**config.mk**
```make
export PLATFORM = ihp-sg13g2
export DESIGN_NAME = min_scheduler
export DESIGN_NICKNAME = d
export VERILOG_FILES = /design/src/rtl/min_scheduler.sv
export SDC_FILE = /design/constraint.sdc
export NUM_CORES = 1
export LEC_CHECK = 0
export BUFFER_PORTS_ARGS = -buffer_cell sg13g2_buf_2
export CAP_MARGIN = 15
export CORE_ASPECT_RATIO = 1.4
export CORE_MARGIN = 20
export CORE_UTILIZATION = 35
export CTS_CLUSTER_SIZE = 7
export DETAILED_ROUTE_END_ITERATION = 10
export GPL_ROUTABILITY_DRIVEN = 0
export HOLD_SLACK_MARGIN = 0.03
export PLACE_DENSITY_LB_ADDON = 0.2
export SKIP_LAST_GASP = 1
export SLEW_MARGIN = 20
export SYNTH_ARGS = -nofsm -noshare
export SYNTH_HDL_FRONTEND = slang
export SYNTH_SLANG_ARGS = --single-unit
```
**constraint.sdc**
```tcl
create_clock -name clk -period 3.3 [get_ports clk]
set_input_delay 0.495 -clock clk [delete_from_list [all_inputs] [get_ports clk]]
set_output_delay 0.495 -clock clk [all_outputs]
set_load 0.005 [all_outputs]
```
**src/rtl/min_scheduler.sv**
```systemverilog
// Round-robin front end that time-shares one FindMin unit among NUM_REQ requesters.
// Each grant runs FindMin through load, run, clear and respond; the result is tagged with the requester id.
//   state   | meaning
//   S_IDLE  | arbitrate from ptr, capture the winner's vector
//   S_LOAD  | grant pulse, advance ptr, clear timeout counter
//   S_RUN   | min_start held, wait for min_done or timeout
//   S_CLEAR | FindMin held in clear for one cycle
//   S_RESP  | resp_valid pulse, back to idle
module min_scheduler #(
  parameter  int NUM_REQ  = 4,
  parameter  int DATA_W   = 16,
  parameter  int NUM_ELEM = 8,
  parameter  int TIMEOUT  = 64,
  localparam int IDW      = $clog2(NUM_REQ),
  localparam int VW       = NUM_ELEM * DATA_W
) (
  input  logic                      clk,
  input  logic                      rst,
  input  logic [NUM_REQ-1:0]        req,
  input  logic [NUM_REQ*VW-1:0]     req_data,
  output logic [NUM_REQ-1:0]        grant,
  output logic                      busy,
  output logic                      resp_valid,
  output logic [IDW-1:0]            resp_id,
  output logic [DATA_W-1:0]         resp_min,
  output logic                      resp_err,
  output logic [VW-1:0]             min_numbers,
  output logic                      min_start,
  output logic                      min_rst_n,
  input  logic                      min_done,
  input  logic [DATA_W-1:0]         min_result
);

  localparam int TW = $clog2(TIMEOUT);
  localparam logic [TW-1:0]      TCNT_LAST = TW'(TIMEOUT - 1);
  localparam logic [IDW-1:0]     ID_LAST   = IDW'(NUM_REQ - 1);
  localparam logic [IDW:0]       NREQ_W    = (IDW + 1)'(NUM_REQ);
  localparam logic [NUM_REQ-1:0] GRANT_ONE = NUM_REQ'(1);

  typedef enum logic [2:0] {S_IDLE, S_LOAD, S_RUN, S_CLEAR, S_RESP} state_t;

  state_t              state_q;
  logic [IDW-1:0]      ptr_q;
  logic [IDW-1:0]      sel_q;
  logic [TW-1:0]       tcnt_q;
  logic [DATA_W-1:0]   res_q;
  logic                err_q;
  logic [NUM_REQ-1:0]  grant_q;
  logic                busy_q;
  logic                resp_valid_q;
  logic [IDW-1:0]      resp_id_q;
  logic [DATA_W-1:0]   resp_min_q;
  logic                resp_err_q;
  logic [VW-1:0]       min_numbers_q;
  logic                min_start_q;
  logic                min_rst_n_q;

  logic                arb_hit_d;
  logic [IDW-1:0]      arb_id_d;
  logic [IDW:0]        cand_w;

  // Walk from the highest offset down so the lowest offset from ptr wins.
  always_comb begin
    arb_hit_d = 1'b0;
    arb_id_d  = ptr_q;
    cand_w    = '0;
    for (int k = NUM_REQ - 1; k >= 0; k--) begin
      cand_w = {1'b0, ptr_q} + (IDW + 1)'(k);
      if (cand_w >= NREQ_W) cand_w = cand_w - NREQ_W;
      if (req[cand_w[IDW-1:0]]) begin
        arb_hit_d = 1'b1;
        arb_id_d  = cand_w[IDW-1:0];
      end
    end
  end

  always_ff @(posedge clk) begin
    if (rst) begin
      state_q       <= S_IDLE;
      ptr_q         <= '0;
      sel_q         <= '0;
      tcnt_q        <= '0;
      res_q         <= '0;
      err_q         <= 1'b0;
      grant_q       <= '0;
      busy_q        <= 1'b0;
      resp_valid_q  <= 1'b0;
      resp_id_q     <= '0;
      resp_min_q    <= '0;
      resp_err_q    <= 1'b0;
      min_numbers_q <= '0;
      min_start_q   <= 1'b0;
      min_rst_n_q   <= 1'b0;
    end else begin
      grant_q      <= '0;
      resp_valid_q <= 1'b0;
      case (state_q)
        S_IDLE: begin
          min_rst_n_q <= 1'b1;
          if (arb_hit_d) begin
            sel_q         <= arb_id_d;
            min_numbers_q <= req_data[int'(arb_id_d)*VW +: VW];
            grant_q       <= GRANT_ONE << arb_id_d;
            busy_q        <= 1'b1;
            state_q       <= S_LOAD;
          end
        end
        S_LOAD: begin
          ptr_q       <= (sel_q == ID_LAST) ? '0 : sel_q + 1'b1;
          tcnt_q      <= '0;
          min_start_q <= 1'b1;
          state_q     <= S_RUN;
        end
        S_RUN: begin
          if (min_done) begin
            res_q       <= min_result;
            err_q       <= 1'b0;
            min_start_q <= 1'b0;
            min_rst_n_q <= 1'b0;
            state_q     <= S_CLEAR;
          end else if (tcnt_q == TCNT_LAST) begin
            res_q       <= '0;
            err_q       <= 1'b1;
            min_start_q <= 1'b0;
            min_rst_n_q <= 1'b0;
            state_q     <= S_CLEAR;
          end else begin
            tcnt_q <= tcnt_q + 1'b1;
          end
        end
        S_CLEAR: begin
          min_rst_n_q  <= 1'b1;
          resp_valid_q <= 1'b1;
          resp_id_q    <= sel_q;
          resp_min_q   <= res_q;
          resp_err_q   <= err_q;
          state_q      <= S_RESP;
        end
        S_RESP: begin
          busy_q  <= 1'b0;
          state_q <= S_IDLE;
        end
        default: state_q <= S_IDLE;
      endcase
    end
  end

  assign grant       = grant_q;
  assign busy        = busy_q;
  assign resp_valid  = resp_valid_q;
  assign resp_id     = resp_id_q;
  assign resp_min    = resp_min_q;
  assign resp_err    = resp_err_q;
  assign min_numbers = min_numbers_q;
  assign min_start   = min_start_q;
  assign min_rst_n   = min_rst_n_q;

endmodule

```
==> impl_metrics.toml <==
[sta]
finalClockSkew_ns = 0.00771
period_needed_ns = 2.03
timing_max_transition_violations_final = 0
number_of_max_fanout_violations_in_the_final_report = 1
final-hold-violation-count = 0
max_transition_margin_pct = 73.5
setup_tns_ns = 0
worst_pin_slew_ns = 0.665
setup_slack_ns = 1.27
achievable-frequency_ghz = 0.493
report.final.setup_viol = 0
final_min_period_over_clock_period_pct = 61.4
rsz_0062_raised_after_global_routing = "false"

[grt]
first_global_vias = 12000
grt_antenna_before_repair = 0
wire_length_of_the_first_global_routing_pass_um = 94700
grt_start_max_net_pins = 17
grt_resource_usage_total_pct = 11.7
gr-total-overflow = 0

[clock_tree]
cts_tree = "built"
cts.clk_slew.worst_paths_ns = 0.03
cts.repair.resized = 0
clockBufferDepth = 3
clk_root_buffer_cell = "sg13g2_buf_8"
cts_hold_repair.buffers = 0
clock_tree_sinks = 185
ctsHtreeMaxLevel = 5
clkLatencyLatePin_ns = 0.38
cts-buffers-inserted = 49
number_of_buffers_inserted_to_repair_setup_after_cts = 0

[synth]
synth_most_common_cell = "sg13g2_nand2_1"
synth_seq_area_share_pct = 47.9
avgSynthCellArea_sq_um = 17.2
netlist_area_sq_mm = 0.0189
post_synth_inst_count = 1098
synth_warnings = 1
synth_top_cell_area_share_pct = 47.9
ys_types = 32
netlist.top_cell.by_area = "sg13g2_dfrbpq_1"
post_synth_most_frequent_cells = "sg13g2_nand2_1 (204), sg13g2_a22oi_1 (188), sg13g2_dfrbpq_1 (185)"
yosys_most_used_dff = "sg13g2_dfrbpq_1"
ys_ff_latch = 185
post_synth_main_area_contributors = "sg13g2_dfrbpq_1 (48%), sg13g2_mux2_1 (15%), sg13g2_a22oi_1 (11%), sg13g2_nand2_1 (7.8%), sg13g2_nor2_1 (3.3%)"

[run_status]
failed_checks = "max-fanout violations"
outcome = "finished, violations left"

[setup_path]
critical_path_class = "in2reg"
critical_path.top_delay_family = "buffers and inverters"
worstPathRequired_ns = 3.54
cp_slowest_cell = "sg13g2_buf_1"
crit_path_cell_trace = "buf_2, nor2b_1, o21ai_1, nand3_1, buf_1, buf_1, buf_1, buf_1, mux2_1, a22oi_1, nand2_1"
worst-endpoint-arrival_ns = 2.27
cp_slowest_stage_delay_ns = 0.25
critical-path-top-cell-by-count = "sg13g2_buf_1"
crit_path_max_fanout = 8
endpoint_kind = "register"
cp_num_buf_inv = 5
cp-start-kind = "input port"

[die]
placement_rows = 72
tapcell.inserted = 0
top_level_ports = 690
fp.dieH_um = 315
floorplan.die.width_um = 237
fp.coreArea_sq_mm = 0.0534
dieArea_sq_mm = 0.0745
initial_core_util_pct = 35.4

[final_layout]
finalInstanceArea_sq_mm = 0.0280
instances_no_fill = 2058
final_core_util_pct = 52.4
antennaDiodeCount = 0
nNetsFinal = 2588
drive_above_1_share_pct = 36.3
syn2layout_area_growth_pct = 47.9

[drt]
post_drt_via_cell_ratio = 5.48
vias = 11300
ant_nets = 0
drt_drc_violations_left = 0
drt-pass1-iter-count = 5
drt-initial-drc-count = 617
route.detailed.wl_per_inst_um = 33.2
routed_wirelength_um = 68300

[power]
ir_worst_vdd_v = 0.0200
power.leakage_uw = 1.77
power.density_mw_per_mm2 = 268

[place]
io_port_bufs = 689
placed_cell_area_sq_mm = 0.0264
preCtsSetupSlack_ns = 0.872
dp_hpwl_um = 59300
dp_cells = 2002

[worst_hold_path]
timing.hold.worst.class = "reg2reg"

[run]
cap_viol_max_count = 0
power breakdown:
group          switching, uW  internal (uW)  total [uW]
combinational            813            816        1630
clock                    723           1450        2170
sequential               142           3550        3690
cells by family after synthesis:
| logic type | Yosys count | synth area share [%] |
|---|---|---|
| simple gates | 388 | 16.5 |
| compound gates | 251 | 13.9 |
| buf+inv | 107 | 5.88 |
| flops | 185 | 47.9 |
| xor+xnor | 6 | 0.460 |
| other cells | 1 | 0.0384 |
| mux | 160 | 15.3 |
state kept, by name, summed over array words and instances, names as in the netlist:
| signal | flops |
|---|---|
| resp_err | 1 |
| state_q | 3 |
| resp_min | 16 |
| min_start | 1 |
| resp_id | 2 |
| min_numbers | 128 |
| grant | 4 |
| min_rst_n | 1 |
| busy | 1 |
| resp_valid | 1 |
| ptr_q | 2 |
| sel_q | 2 |
| err_q | 1 |
| res_q | 16 |
| tcnt_q | 6 |
per-layer routing:
metal / GRT usage [%] / routed length (um) / share of wire, % / up-vias
Metal5: 0 / 0 / 0 / -
Metal4: 0 / 1490 / 2.2 / 0
Metal3: 20.2 / 33100 / 48 / 225
Metal2: 27.1 / 33700 / 49 / 5226
Metal1: - / - / - / 5822
path summary, 6_finish.rpt:
path         startpoint                to  slack (ns)  cells past startpoint
max              req[2]  min_numbers[118]        1.27                     11
min           tcnt_q[5]         tcnt_q[5]        0.29                      2
max reg2reg    ptr_q[0]  min_numbers[118]        1.28                     10
min reg2reg   tcnt_q[5]         tcnt_q[5]        0.29                      2
through the flow:
stage | power (uW) | hold slack [ns]
after floorplan | 4560 | 0.266
after global placement | 5320 | 0.279
after detailed placement | 5340 | 0.282
after CTS | 7520 | 0.266
after global routing | 7790 | 0.259
final | 7490 | 0.288
cells in the final DEF (no fill, tap or decap), types with 2 or more instances in the layout:
| cell type | n |
|---|---|
| sg13g2_buf_2 | 691 |
| sg13g2_nand2_1 | 204 |
| sg13g2_a22oi_1 | 188 |
| sg13g2_dfrbpq_1 | 185 |
| sg13g2_tiehi | 185 |
| sg13g2_mux2_1 | 160 |
| sg13g2_buf_1 | 126 |
| sg13g2_nor2_1 | 85 |
| sg13g2_a21oi_1 | 54 |
| sg13g2_buf_8 | 36 |
| sg13g2_nand2b_1 | 32 |
| sg13g2_nor4_1 | 28 |
| sg13g2_buf_16 | 16 |
| sg13g2_inv_1 | 13 |
| sg13g2_and2_1 | 7 |
| sg13g2_nor2b_1 | 6 |
| sg13g2_o21ai_1 | 5 |
| sg13g2_xor2_1 | 5 |
| sg13g2_nand3_1 | 4 |
| sg13g2_nor3_1 | 4 |
| sg13g2_nor3_2 | 3 |
| sg13g2_or2_1 | 3 |
| sg13g2_and3_1 | 3 |
| sg13g2_nand4_1 | 3 |
| sg13g2_a221oi_1 | 2 |
| sg13g2_nand3b_1 | 2 |
| sg13g2_and4_1 | 2 |
| sg13g2_a21o_1 | 2 |
layout make-up:
cell class | count | area [sq um]
tie cells | 185 | 1340
repair buffers | 820 | 7250
flip-flops and latches | 185 | 9060
fillers | 3092 | 25500
multi-input cells | 805 | 8740
inverters | 7 | 39.9
clock buffers | 49 | 1500
clock inverters | 7 | 38.1
worst reg2reg max path: cells and delay by family, from the launching register on:
| kind | cells | stage delay [ns] |
|---|---|---|
| compound gates | 2 | 0.19 |
| buf+inv | 4 | 0.95 |
| flops | 1 | 0.23 |
| mux | 1 | 0.21 |
| simple gates | 3 | 0.30 |
(Power assumes the default switching activity.)
